## src/rtl/f_fetch_queue_if.sv

```systemverilog
// Fetch/decode handshake bundle around the instruction prefetch queue.
// master: the pipeline side (PC register + decode); slave: the queue itself.
interface f_fetch_queue_if;
    // Fetch side
    logic [31:0] f_pc;
    logic [31:0] f_instr;
    logic        f_valid;
    logic        f_ifu_en;

    // Redirect
    logic        flush;

    // Decode side
    logic        d_valid;
    logic        d_ready;
    logic [31:0] d_pc;
    logic [31:0] d_instr;
    logic        d_exc_adel;

    modport master (
        output f_pc, f_instr, f_valid, flush, d_ready,
        input  f_ifu_en, d_valid, d_pc, d_instr, d_exc_adel
    );

    modport slave (
        input  f_pc, f_instr, f_valid, flush, d_ready,
        output f_ifu_en, d_valid, d_pc, d_instr, d_exc_adel
    );
endinterface

```

## src/rtl/f_fetch_queue.sv

```systemverilog
// Instruction prefetch queue between the PC register and decode: captures
// {PC, instr, AdEL} per fetch, hands the oldest entry to decode, flushes on redirect.

// One queue slot: payload register plus its valid bit.
module f_fetch_queue_entry #(
    parameter int W = 65
) (
    input  logic         clk,
    input  logic         reset,
    input  logic         flush,
    input  logic         wr_en,
    input  logic         rd_en,
    input  logic [W-1:0] wr_data,
    output logic         vld,
    output logic [W-1:0] data
);
    always_ff @(posedge clk or posedge reset) begin
        if (reset) begin
            vld  <= 1'b0;
            data <= '0;
        end else if (flush) begin
            vld  <= 1'b0;
        end else begin
            // Push never targets the head while it is being popped, so order is free
            if (rd_en) vld <= 1'b0;
            if (wr_en) begin
                vld  <= 1'b1;
                data <= wr_data;
            end
        end
    end
endmodule

module f_fetch_queue #(
    parameter int          DEPTH     = 4,
    parameter logic [31:0] TEXT_BASE = 32'h0000_3000,
    parameter logic [31:0] TEXT_END  = 32'h0000_6FFC
) (
    input  logic                     clk,
    input  logic                     reset,
    f_fetch_queue_if.slave           bus,
    output logic [$clog2(DEPTH):0]   count
);
    localparam int PW = $clog2(DEPTH);
    localparam int CW = PW + 1;
    localparam logic [CW-1:0] DEPTH_C = CW'(DEPTH);

    typedef struct packed {
        logic [31:0] pc;
        logic [31:0] instr;
        logic        adel;
    } fq_entry_t;

    localparam int EW = $bits(fq_entry_t);

    generate
        if (DEPTH < 2 || (DEPTH & (DEPTH - 1)) != 0) begin : g_bad_depth
            $error("f_fetch_queue: DEPTH must be a power of two >= 2");
        end
    endgenerate

    logic [PW-1:0]               rd_ptr, wr_ptr;
    logic                        full, empty;
    logic                        push, pop;
    logic                        adel;
    fq_entry_t                   wr_ent, head;
    logic [DEPTH-1:0]            ent_vld;
    logic [DEPTH-1:0][EW-1:0]    ent_data;

    assign full  = (count == DEPTH_C);
    assign empty = (count == '0);

    // Registered-state only: no combinational path from d_ready or flush
    assign bus.f_ifu_en = !full;

    assign adel = (bus.f_pc[1:0] != 2'b00) || (bus.f_pc < TEXT_BASE) || (bus.f_pc > TEXT_END);

    assign push = bus.f_valid && !full && !bus.flush;
    assign pop  = bus.d_valid && bus.d_ready && !bus.flush;

    always_comb begin
        wr_ent.pc    = bus.f_pc;
        wr_ent.instr = adel ? 32'h0 : bus.f_instr;
        wr_ent.adel  = adel;
    end

    generate
        for (genvar g = 0; g < DEPTH; g++) begin : g_ent
            f_fetch_queue_entry #(.W(EW)) u_ent (
                .clk     (clk),
                .reset   (reset),
                .flush   (bus.flush),
                .wr_en   (push && (wr_ptr == PW'(g))),
                .rd_en   (pop && (rd_ptr == PW'(g))),
                .wr_data (wr_ent),
                .vld     (ent_vld[g]),
                .data    (ent_data[g])
            );
        end
    endgenerate

    always_ff @(posedge clk or posedge reset) begin
        if (reset) begin
            rd_ptr <= '0;
            wr_ptr <= '0;
            count  <= '0;
        end else if (bus.flush) begin
            rd_ptr <= '0;
            wr_ptr <= '0;
            count  <= '0;
        end else begin
            if (push) wr_ptr <= wr_ptr + 1'b1;
            if (pop)  rd_ptr <= rd_ptr + 1'b1;
            case ({push, pop})
                2'b10:   count <= count + 1'b1;
                2'b01:   count <= count - 1'b1;
                default: count <= count;
            endcase
        end
    end

    // Head is zeroed whenever the slot is empty so decode never sees stale data
    always_comb begin
        head = fq_entry_t'(ent_data[rd_ptr]);
        if (!ent_vld[rd_ptr]) head = '0;
    end

    assign bus.d_valid    = ent_vld[rd_ptr] && !empty;
    assign bus.d_pc       = head.pc;
    assign bus.d_instr    = head.instr;
    assign bus.d_exc_adel = head.adel;
endmodule

```

## src/flat_wrapper.sv

```systemverilog
// flat-port wrapper written by rule: the top's interface ports become plain ports
module f_fetch_queue_flat 
#(
    parameter int          DEPTH     = 4,
    parameter logic [31:0] TEXT_BASE = 32'h0000_3000,
    parameter logic [31:0] TEXT_END  = 32'h0000_6FFC
)
  (clk, reset, count, bus_f_pc, bus_f_instr, bus_f_valid, bus_flush, bus_d_ready, bus_f_ifu_en, bus_d_valid, bus_d_pc, bus_d_instr, bus_d_exc_adel);
  f_fetch_queue_if bus_i ();
  input  logic clk;
  input  logic reset;
  output logic [$clog2(DEPTH):0] count;
  input wire logic [$bits(bus_i.f_pc)-1:0] bus_f_pc;
  input wire logic [$bits(bus_i.f_instr)-1:0] bus_f_instr;
  input wire logic [$bits(bus_i.f_valid)-1:0] bus_f_valid;
  input wire logic [$bits(bus_i.flush)-1:0] bus_flush;
  input wire logic [$bits(bus_i.d_ready)-1:0] bus_d_ready;
  output wire logic [$bits(bus_i.f_ifu_en)-1:0] bus_f_ifu_en;
  output wire logic [$bits(bus_i.d_valid)-1:0] bus_d_valid;
  output wire logic [$bits(bus_i.d_pc)-1:0] bus_d_pc;
  output wire logic [$bits(bus_i.d_instr)-1:0] bus_d_instr;
  output wire logic [$bits(bus_i.d_exc_adel)-1:0] bus_d_exc_adel;
  assign bus_i.f_pc = bus_f_pc;
  assign bus_i.f_instr = bus_f_instr;
  assign bus_i.f_valid = bus_f_valid;
  assign bus_i.flush = bus_flush;
  assign bus_i.d_ready = bus_d_ready;
  assign bus_f_ifu_en = bus_i.f_ifu_en;
  assign bus_d_valid = bus_i.d_valid;
  assign bus_d_pc = bus_i.d_pc;
  assign bus_d_instr = bus_i.d_instr;
  assign bus_d_exc_adel = bus_i.d_exc_adel;
  f_fetch_queue #(.DEPTH(DEPTH), .TEXT_BASE(TEXT_BASE), .TEXT_END(TEXT_END)) u_core (.clk(clk), .reset(reset), .bus(bus_i), .count(count));
endmodule
```

## config.mk

```make
export PLATFORM = asap7
export DESIGN_NAME = f_fetch_queue_flat
export DESIGN_NICKNAME = d
export VERILOG_FILES = /design/src/rtl/f_fetch_queue_if.sv /design/src/rtl/f_fetch_queue.sv /design/src/flat_wrapper.sv
export SDC_FILE = /design/constraint.sdc
export NUM_CORES = 1
export LEC_CHECK = 0
export BUFFER_PORTS_ARGS = -buffer_cell BUFx2_ASAP7_75t_R
export CAP_MARGIN = 20
export CORE_AREA = 2 2 20.8 21
export CORNER = BC
export DETAILED_ROUTE_END_ITERATION = 12
export DIE_AREA = 0 0 22.8 23
export PLACE_DENSITY = 0.81
export SLEW_MARGIN = 20
export SYNTH_ARGS = -nofsm -noshare
export SYNTH_HDL_FRONTEND = slang
export SYNTH_SLANG_ARGS = --single-unit
export TNS_END_PERCENT = 20
```

## constraint.sdc

```tcl
# times in ps, capacitances in fF
create_clock -name clk -period 760 [get_ports clk]
set_clock_uncertainty 20 [all_clocks]
set_input_delay 76 -clock clk [delete_from_list [all_inputs] [get_ports clk]]
set_output_delay 76 -clock clk [all_outputs]
set_load 3 [all_outputs]
```

==> metrics.md, run 1 <==
| Metric | Value |
|---|---|
| Layout cell share with drive strength beyond 1 | `38.0%` |
| Synth area leader | `DFFASRHQNx1` |
| Worst EP arrival | `396 ps` |
| Final setup vio count | `0` |
| Pin slew with the least headroom to its limit | `257 ps` |
| Initial Util | `60.0%` |
| Reg2Reg Setup Slack | `403 ps` |
| Synthesized area | `210 µm²` |
| Syn. warnings | `1` |
| RR Startpoint | `u_core.count[0]$_DFFE_PP0P_` |
| GRT Residual Overflow | `0` |
| Syn avg cell area | `0.142 µm²` |
| Global-route wire length before repair | `7110 µm` |
| Clock Tree Buf Depth | `3` |
| WL/cell | `2.21 µm` |
| Hold-critical path endpoint | `u_core.g_ent[3].u_ent.data[19]$_DFFE_PP0P_` |
| Total GRT Usage | `9.98%` |
| Distinct cell type count after synthesis | `29` |
| Detailed Place HPWL | `2670 µm` |
| Antenna Cells | `0` |
| P_int | `1.10 mW` |
| CTS tree | `built` |
| Detail Route Antenna Nets | `0` |
| DP Worst Slack | `344 ps` |
| Rows | `69` |
| CTS Buf Count | `31` |
| Worst EP required | `664 ps` |
| Final wirelength | `4490 µm` |
| Min Clock Period, post-route | `492 ps` |
| Hold Startpoint | `bus_f_instr[18]` |
| Clock sink count | `271` |
| Placed Area | `227 µm²` |
| Sequential share of power | `40.9%` |
| Cell area after layout | `242 µm²` |
| Crit path max fanout | `69` |
| Htree depth | `1` |
| Fmax | `2.03 GHz` |
| Switching pwr | `0.457 mW` |
| Slowest stage cell on the critical path | `OR2x2` |
| Top post-synthesis cells by area | `DFFASRHQNx1 49%, OA21x2 9.6%, NAND2x1 9.3%` |
| Reg clk slew, reported paths | `13 ps` |
| Vias in the first global route | `13,500` |
| Startpoint types | `register` |
| Combinational power share | `27.0%` |
| Cells along the critical path | `INVx1 -> BUFx3 -> OA211x2 -> OR2x2 -> OA21x2 -> BUFx2` |
| Yosys top cell area share | `49.0%` |
| DRC errors left | `0` |
| Power per cell area | `6430 nW/µm²` |
| Area Overhead vs Synth | `15.5%` |
| Clock root buffer | `BUFx4` |
| Core area | `349 µm²` |
| Final Hold Vio Count | `0` |
| Fin crit share | `64.8%` |
| Routed via count | `14,900` |
| Worst skew pair latency | `78 ps` |
| Port bufs | `138` |
| Switching Fraction | `29.3%` |
| Critical path capture point type | `primary output` |
| Reg2Reg Capture Point | `u_core.g_ent[1].u_ent.data[28]$_DFFE_PP0P_` |
| Crit path kind | `reg -> out` |
| I/O pin cnt | `139` |
| Finished Core Util | `69.4%` |
| 1st-iter DRT viols | `422` |
| Slew Viols, Final | `0` |
| Worst setup margin | `268 ps` |
| Nets | `1,939` |
| Slew HR | `19.8%` |
| CP peak stage delay | `74 ps` |
| Setup TNS | `0 ps` |
| DR vias/cell | `7.35` |
| VDD IR-drop max | `1.66 mV` |
| DIE WIDTH | `22.8 µm` |
| Largest net degree at the start of global routing | `149` |
| WHS Path Cells | `3` |
| Worst R2R Path Depth | `7` |
| Max Cap Viol | `0` |
| Post-synthesis instance total | `1,475` |
| Die Ht | `23 µm` |
| Die area | `524 µm²` |
| Leakage | `131 nW` |
| Design Power | `1.56 mW` |
| Post-synthesis sequential area ratio | `49.0%` |
| Final GP Congestion | `0.574` |
| Hold Crit Class | `in -> reg` |
| Post-synthesis register bit count | `271` |
| Status | `completed` |
| Clk pwr share | `32.1%` |
| First-pass detailed-route iteration total | `4` |
| RSZ-0062 raised after global routing | `no` |
## layout by cell type, fill, tap and decap left out, types with 7 or more instances in the layout
cell type / Yosys / layout
TIEHIx1: 1 / 271
BUFx2: 79 / 200
AND3x1: 68 / 68
OA211x2: 134 / 134
OR4x1: 10 / 7
NOR2x1: 68 / 68
OA21x2: 198 / 198
INVx1: 143 / 142
AO21x1: 112 / 112
BUFx8: 0 / 39
AO21x2: 24 / 24
NAND2x1: 222 / 222
AND2x2: 37 / 37
DFFASRHQNx1: 271 / 271
OR2x2: 46 / 46
BUFx3: 28 / 8
## routing by layer
layer  part of all wire (%)  up-vias  global-route usage [%]  wire (µm)
M1                        -     5420                       -          -
M2                       35     8260                    24.2       1580
M3                       49     1135                    20.3       2210
M4                       12      127                    2.24        551
M5                      3.2        0                    1.99        145
M6                        0        0                       0          0
M7                        0        -                       0          0
## per-stage QoR
stage,hold slack [ps],instances
final,3.28,2032
after global routing,0.0362,2032
after CTS,0.0504,2009
after detailed placement,27.2,1914
after global placement,27.1,1913
after floorplan,26.1,1745
## flip-flops by register name, summed over array words and instances, names as in the netlist
signal,flops
u_core.wr_ptr,2
u_core.g_ent.u_ent.vld,4
u_core.rd_ptr,2
u_core.g_ent.u_ent.data,260
u_core.count,3
## synth_stat cells
| cell type | number |
|---|---|
| INVx1 | 143 |
| BUFx12f | 2 |
| TIEHIx1 | 1 |
| OR4x1 | 10 |
| BUFx2 | 79 |
| BUFx4f | 4 |
| OR3x1 | 3 |
| AND4x1 | 4 |
| AND3x1 | 68 |
| AOI21x1 | 2 |
| AO21x1 | 112 |
| XNOR2x2 | 3 |
| NAND2x1 | 222 |
| OAI21x1 | 1 |
| AO21x2 | 24 |
| AND2x4 | 1 |
| OA21x2 | 198 |
| OR2x2 | 46 |
| AO32x1 | 1 |
| NOR3x1 | 1 |
| AND2x2 | 37 |
| NOR2x1 | 68 |
| DFFASRHQNx1 | 271 |
| OR5x1 | 2 |
| OA211x2 | 134 |
| BUFx3 | 28 |
| NAND2x2 | 2 |
| BUFx6f | 6 |
| AOI211x1 | 2 |
## timing repair
item	4_1_cts	5_1_grt
gates resized for setup	0	0
setup buffers	0	0
endpoints found under the hold margin	115	26
hold buffers	38	17
## worst max-delay path: cells and delay by family, from the launching register on
family                 cells  cell delay (ps)
AOI/OAI and AO/OA          2               96
DFF                        1               43
and+or+nand+nor            1               74
buffers and inverters      3               73
## power by group through the flow
stage          Sequential (mW)  Combinational [mW]  Clock (mW)
3_5_place_dp             0.646               0.404           0
6_report                 0.637               0.420       0.500
2_1_floorplan            0.648               0.347           0
4_1_cts                  0.637               0.411       0.502
3_3_place_gp             0.644               0.400           0
5_1_grt                  0.642               0.439       0.520
## cell type report
| class | count | area [µm²] |
|---|---|---|
| fillers | 1787 | 107 |
| flip-flops and latches | 271 | 103 |
| multi-input cells | 941 | 90.7 |
| repair buffers | 211 | 17.4 |
| tie cells | 271 | 11.9 |
| clock buffers | 55 | 9.04 |
| inverters | 143 | 6.28 |
| well taps | 138 | 4.02 |
| clock inverters | 2 | 0.160 |
## worst max path at each step
stage | startpoint | to | slack [ps] | cells after the start
final | u_core.rd_ptr[1]$_DFFE_PP0P_ | bus_d_pc[7] | 268 | 6
after global routing | u_core.rd_ptr[1]$_DFFE_PP0P_ | bus_d_pc[5] | 248 | 6
after CTS | u_core.rd_ptr[0]$_DFFE_PP0P_ | bus_d_pc[5] | 260 | 5
after detailed placement | u_core.rd_ptr[0]$_DFFE_PP0P_ | bus_d_pc[5] | 344 | 5
after global placement | u_core.rd_ptr[0]$_DFFE_PP0P_ | bus_d_pc[11] | 350 | 5
after floorplan | reset | u_core.count[0]$_DFFE_PP0P_ | 148 | 1
## cells by family after synthesis
| kind of cell | count (synthesis) | share of synthesized area [%] |
|---|---|---|
| other cells | 1 | 0.0209 |
| compound gates | 474 | 23.3 |
| simple gates | 464 | 19.6 |
| buf+inv | 262 | 7.79 |
| xor+xnor | 3 | 0.230 |
| flops | 271 | 49.0 |
(Power assumes the default switching activity.)
==> inputs of run 2 (changes only) <==
clock period = 505 ps   (was 760 ps; I/O delays follow)
==> run 2 against run 1 <==
  * The run now ends with slew limit unresolved
  * Clock-buffer cell count increased by 1
  * Sequential share of layout area down 2.1 points
  * Hold slack worse by 0.60 ps
  * Total power increased by 50%
  * Combinational power rose by 63%
  * First-iteration DRC count rose by 8.3%
  * Utilization is 3.7 points higher
  * Global-route usage increased by 0.57 points
  * Clock power rose by 37%
  * Setup slack lost 230 ps
  * Largest cell class unchanged
==> metrics.md, run 2 (synthesized netlist as in run 1, its figures left out) <==
| Metric | Value |
|---|---|
| Initial Util | `60.0% (unchanged)` |
| Cell area after layout | `255 µm² (+5.3%)` |
| Placed Area | `228 µm² (+0.26%)` |
| Finished Core Util | `73.0% (+3.7 points)` |
| Core area | `349 µm² (unchanged)` |
| Layout cell share with drive strength beyond 1 | `44.1% (+6.1 points)` |
| Slew Viols, Final | `33 (+33)` |
| Crit path kind | `reg -> out` |
| 1st-iter DRT viols | `457 (+8.3%)` |
| Biggest register | `u_core.g_ent.u_ent.data` |
| Largest net degree at the start of global routing | `125 (-16%)` |
| Commonest non-fill, non-tap cell in the layout | `BUFx2` |
| Setup TNS | `0 ps (unchanged)` |
| Slowest stage cell on the critical path | `DFFASRHQNx1` |
| Rows | `69 (unchanged)` |
| Fill cells | `1,750 (-2.1%)` |
| GRT Residual Overflow | `0 (unchanged)` |
| CP peak stage delay | `74 ps (about the same)` |
| Cells along the critical path | `BUFx6f -> NAND2x1 -> OA211x2 -> OA21x2 -> BUFx2` |
| Total GRT Usage | `10.5% (+0.57 points)` |
| Power per cell area | `9140 nW/µm² (+42%)` |
| Sequential share of power | `41.2% (+0.3 points)` |
| Clock root buffer | `BUFx4` |
| Worst EP arrival | `393 ps (-3 ps)` |
| Post-CTS setup buffers | `0 (unchanged)` |
| Final wirelength | `4720 µm (+5.2%)` |
| Fin crit share | `91.8%` |
| First-pass detailed-route iteration total | `4 (unchanged)` |
| Switching Fraction | `29.9% (+0.61 points)` |
| Nets | `2,144 (+11%)` |
| Routed via count | `15,900 (+6.6%)` |
| Switching pwr | `0.698 mW (+53%)` |
| Violated checks | `slew limit` |
| Combinational power share | `29.4% (+2.4 points)` |
| Startpoint types | `register` |
| Cts hold-fix bufs | `260 (+580%)` |
| CTS Buf Count | `31 (unchanged)` |
| VDD IR-drop max | `3.28 mV (+98%)` |
| Slew HR | `-3.10% (-23 points)` |
| Pin slew with the least headroom to its limit | `330 ps (+73.3 ps)` |
| Hold Crit Class | `in -> async` |
| I/O pin cnt | `139 (unchanged)` |
| DRC errors left | `0 (unchanged)` |
| Port bufs | `138 (unchanged)` |
| Crit path max fanout | `96 (+39%)` |
| Detail Route Antenna Nets | `0 (unchanged)` |
| DIE WIDTH | `22.8 µm (unchanged)` |
| WL/cell | `2.11 µm (-4.4%)` |
| Max reg flops | `260 (unchanged)` |
| Clock Tree Buf Depth | `3 (unchanged)` |
| Die area | `524 µm² (unchanged)` |
| Die Ht | `23 µm (unchanged)` |
| Final setup vio count | `0 (unchanged)` |
| Min Clock Period, post-route | `464 ps` |
| Clk pwr share | `29.4% (-2.7 points)` |
| Post-cts resize count | `0 (unchanged)` |
| P_int | `1.63 mW (+48%)` |
| Reg clk slew, reported paths | `13 ps (about the same)` |
| RSZ-0062 raised after global routing | `no` |
| Antenna Cells | `0 (unchanged)` |
| Fmax | `2.16 GHz` |
| Area Overhead vs Synth | `21.6%` |
| Status | `finished, violations left` |
| Final GP Congestion | `0.571 (-0.51%)` |
| Global-route wire length before repair | `7510 µm (+5.7%)` |
| Vias in the first global route | `14,600 (+7.7%)` |
| Worst skew pair latency | `76 ps (about the same)` |
| DR vias/cell | `7.12 (-3.2%)` |
| CTS tree | `built` |
| Commonest non-fill, non-tap cells in the layout | `415 x BUFx2, 271 x DFFASRHQNx1, 271 x TIEHIx1, 222 x NAND2x1, 198 x OA21x2` |
| Critical path capture point type | `primary output` |
| Max Cap Viol | `0 (unchanged)` |
| Leakage | `138 nW (+5.6%)` |
| Clock sink count | `271 (unchanged)` |
| Worst EP required | `435 ps (-230 ps)` |
| Final Hold Vio Count | `0 (unchanged)` |
| Largest regs | `u_core.g_ent.u_ent.data: 260 flops, u_core.g_ent.u_ent.vld: 4 flops, u_core.count: 3 flops` |
| Detailed Place HPWL | `2710 µm (+1.5%)` |
| Htree depth | `1 (unchanged)` |
run 2: area by class of cell:
type / instances / area (µm²) / area share, %
sequential: 271 / 103 / 40.3
multi-input combinational: 941 / 90.7 / 35.6
timing repair buffer: 416 / 31.1 / 12.2
tie: 271 / 11.9 / 4.65
clock buffer: 56 / 8.12 / 3.19
inverter: 143 / 6.31 / 2.48
tap: 138 / 4.02 / 1.58
clock inverter: 1 / 0.0729 / 0.0286
run 2: final timing paths:
check,to,from,depth (start not counted),slack (ps)
max,bus_d_pc[9],u_core.rd_ptr[0]$_DFFE_PP0P_,5,41
min,u_core.g_ent[3].u_ent.data[25]$_DFFE_PP0P_,reset,5,3
max reg2reg,u_core.g_ent[0].u_ent.data[37]$_DFFE_PP0P_,u_core.count[0]$_DFFE_PP0P_,8,147
min reg2reg,u_core.g_ent[1].u_ent.data[23]$_DFFE_PP0P_,u_core.g_ent[1].u_ent.data[23]$_DFFE_PP0P_,2,28
max in group asynchronous,u_core.g_ent[3].u_ent.data[58]$_DFFE_PP0P_,reset,6,301
min in group clk,u_core.g_ent[1].u_ent.data[1]$_DFFE_PP0P_,bus_f_instr[0],5,4
run 2: per-layer routing:
layer	wire length, µm	global-route usage [%]
M5	111	1.75
M3	2420	22.7
M7	0	0
M4	595	2.20
M6	0	0
M2	1600	24.5
run 2: through the flow:
stage / power [mW] / hold WS (ps) / setup slack (ps) / std cells
floorplan: 1.49 / 26.1 / 180 / 1745
global placement: 1.57 / 27.2 / 177 / 1919
detailed placement: 1.58 / 27.3 / 166 / 1919
CTS: 2.32 / 0.438 / 85.1 / 2236
global route: 2.40 / 0.152 / 67.2 / 2237
finish: 2.33 / 2.68 / 41.3 / 2237
run 2: critical path, delay by kind of cell, from the launching register on:
kind / cells / cell delay [ps]
and+or+nand+nor: 1 / 47
AOI/OAI and AO/OA: 2 / 44
DFF: 1 / 73
buffers and inverters: 2 / 50
run 2: power by group through the flow:
stage               Clock (mW)  Combinational [mW]  Sequential [mW]
global placement             0               0.601            0.970
CTS                      0.688               0.676            0.959
global route             0.714               0.715            0.967
detailed placement           0               0.607            0.972
floorplan                    0               0.523            0.967
finish                   0.686               0.686            0.960
==> inputs of run 3 (changes only) <==
CELL_PAD_IN_SITES_DETAIL_PLACEMENT = 1   (was default)
CELL_PAD_IN_SITES_GLOBAL_PLACEMENT = 2   (was default)
CORE_AREA = 2 2 24.8 25   (was 2 2 20.8 21)
DIE_AREA = 0 0 26.8 27   (was 0 0 22.8 23)
GPL_TIMING_DRIVEN = 0   (was default)
HOLD_SLACK_MARGIN = 3.0   (was default)
==> run 3 against run 2 <==
  * The run now ends clean
  * Sequential share of layout area is 0.22 points lower
  * Critical path depth grew 2
  * Cell count increased by 0.58%
  * Total power is 3.0% lower
  * First-iteration DRC count is 17% lower
  * Flip-flop and latch count unchanged
  * Critical path type unchanged
==> metrics.md, run 3 (synthesized netlist as in run 1, its figures left out) <==
| Metric | Value |
|---|---|
| Status | `completed` |
| Reg clk slew, reported paths | `15 ps (+2 ps)` |
| Commonest non-fill, non-tap cells in the layout | `390 x BUFx2, 271 x DFFASRHQNx1, 271 x TIEHIx1, 222 x NAND2x1, 198 x OA21x2` |
| DR vias/cell | `7.23 (+1.5%)` |
| Nets | `2,144 (unchanged)` |
| Biggest register | `u_core.g_ent.u_ent.data` |
| Routed via count | `16,300 (+2.1%)` |
| Power per cell area | `8820 nW/µm² (-3.5%)` |
| Max Cap Viol | `0 (unchanged)` |
| Worst EP arrival | `325 ps (-68 ps)` |
| Largest regs | `u_core.g_ent.u_ent.data: 260 flops, u_core.g_ent.u_ent.vld: 4 flops, u_core.count: 3 flops` |
| Finished Core Util | `49.7% (-23 points)` |
| Slew HR | `36.8% (+40 points)` |
| M2 WL | `2330 µm (+45%)` |
| Fin crit share | `78.3% (-13 points)` |
| Reg2Reg Setup Slack | `218 ps (+72 ps)` |
| Final Hold Vio Count | `0 (unchanged)` |
| Global-route wire length before repair | `9090 µm (+21%)` |
| Die area | `724 µm² (+38%)` |
| Routed wl M4 | `500 µm (-16%)` |
| Antenna Cells | `0 (unchanged)` |
| Htree depth | `1 (unchanged)` |
| Post-CTS setup buffers | `0 (unchanged)` |
| Clock root buffer | `BUFx8` |
| Core area | `516 µm² (+48%)` |
| 1st-iter DRT viols | `378 (-17%)` |
| Setup TNS | `0 ps (unchanged)` |
| Vias in the first global route | `15,200 (+4.4%)` |
| I/O pin cnt | `139 (unchanged)` |
| Detail Route Antenna Nets | `0 (unchanged)` |
| Clock Tree Buf Depth | `3 (unchanged)` |
| DIE WIDTH | `26.8 µm (+18%)` |
| Max reg flops | `260 (unchanged)` |
| Post-cts resize count | `0 (unchanged)` |
| Startpoint types | `register` |
| Crit path max fanout | `10 (-90%)` |
| Worst skew pair latency | `66 ps (-10 ps)` |
| Clock sink count | `271 (unchanged)` |
| Leakage | `142 nW (+3.2%)` |
| Pin slew with the least headroom to its limit | `202 ps (-128 ps)` |
| CTS Buf Count | `17 (-45%)` |
| RSZ-0062 raised after global routing | `no` |
| Worst setup margin | `109 ps (+68.1 ps)` |
| First-pass detailed-route iteration total | `4 (unchanged)` |
| Final GP Congestion | `0.554 (-3.1%)` |
| DRC errors left | `0 (unchanged)` |
| DP Worst Slack | `180 ps (+14.4 ps)` |
| Slew Viols, Final | `0 (-100%)` |
| Total GRT Usage | `9.88% (-0.67 points)` |
| Port bufs | `138 (unchanged)` |
| Largest net degree at the start of global routing | `80 (-36%)` |
| Fmax | `2.53 GHz (+17%)` |
| Final setup vio count | `0 (unchanged)` |
| Hold Crit Class | `in -> reg` |
| Initial Util | `40.6% (-19 points)` |
| M3 WL | `3160 µm (+31%)` |
| VDD IR-drop max | `3.12 mV (-4.9%)` |
| Area Overhead vs Synth | `22.3%` |
| Rows | `84 (+22%)` |
| Crit path kind | `reg -> out` |
| Worst EP required | `435 ps (about the same)` |
| CTS tree | `built` |
| GRT Residual Overflow | `0 (unchanged)` |
| Detailed Place HPWL | `4060 µm (+50%)` |
| Final wirelength | `6120 µm (+30%)` |
| WL/cell | `2.72 µm (+29%)` |
| Commonest non-fill, non-tap cell in the layout | `BUFx2` |
| Layout cell share with drive strength beyond 1 | `43.3% (-0.79 points)` |
| Critical path capture point type | `primary output` |
| Min Clock Period, post-route | `396 ps (-68.1 ps)` |
| Die Ht | `27 µm (+17%)` |
| Fill cells | `3,559 (+100%)` |
## run 3: changes by cell type in the layout (fill, tap and decap cells not counted), sizes merged
| cell | before | now |
|---|---|---|
| CKINVDC | 0 | 1 |
| BUF | 472 | 454 |
## run 3: worst max-delay path, stage by stage (launching register included)
cell	delay (ps)
DFFASRHQNx1	59
INVx1	29
OA211x2	41
OR2x2	22
BUFx2	29
BUFx2	32
OA21x2	20
BUFx2	18
## run 3: path summary, 6_finish.rpt
kind / startpoint / endpoint / cells past startpoint
max: u_core.rd_ptr[1]$_DFFE_PP0P_ / bus_d_instr[31] / 7
min: bus_f_pc[8] / u_core.g_ent[0].u_ent.data[41]$_DFFE_PP0P_ / 4
max reg2reg: u_core.count[0]$_DFFE_PP0P_ / u_core.g_ent[0].u_ent.data[42]$_DFFE_PP0P_ / 10
min reg2reg: u_core.g_ent[1].u_ent.data[31]$_DFFE_PP0P_ / u_core.g_ent[1].u_ent.data[31]$_DFFE_PP0P_ / 2
max in group asynchronous: reset / u_core.g_ent[3].u_ent.data[55]$_DFFE_PP0P_ / 7
min in group asynchronous: reset / u_core.g_ent[1].u_ent.data[20]$_DFFE_PP0P_ / 5
## run 3: routing by layer
layer | part of all wire, % | GRT usage, % | vias up
M1 | - | - | 5814
M2 | 38 | 22.4 | 9482
M3 | 52 | 21.7 | 866
M4 | 8.2 | 2.06 | 96
M5 | 2.2 | 1.54 | 0
M6 | 0 | 0 | 0
M7 | 0 | 0 | -
## run 3: layout make-up
class | count | area (µm²) | share of cell area, %
Sequential cell | 271 | 103 | 40.1
Multi-Input combinational cell | 941 | 90.5 | 35.3
Timing Repair Buffer | 311 | 23.4 | 9.14
Tie cell | 271 | 11.9 | 4.63
Buffer | 119 | 10.1 | 3.93
Inverter | 143 | 6.33 | 2.47
Clock buffer | 24 | 6.11 | 2.38
Tap cell | 168 | 4.90 | 1.91
Clock inverter | 2 | 0.394 | 0.154
## run 3: stage by stage
stage          total power [mW]  std cells  instance area, µm²  hold slack [ps]
5_1_grt                    2.33       2250                 256             3.08
3_3_place_gp               1.60       2051                 236             27.2
6_report                   2.26       2250                 256             5.09
4_1_cts                    2.27       2241                 256             3.01
3_5_place_dp               1.60       2054                 237             27.3
2_1_floorplan              1.49       1745                 221             26.1
## run 3: power by group
group | switching, mW | total [mW] | internal, mW
clock network | 0.299 | 0.638 | 0.340
registers | 0.107 | 0.956 | 0.849
logic | 0.306 | 0.667 | 0.360
## run 3: timing repair
| item | in CTS | in global routing |
|---|---|---|
| hold buffers | 161 | 9 |
| endpoints found under the setup margin | 0 | 0 |
| hold endpoints to repair | 310 | 9 |
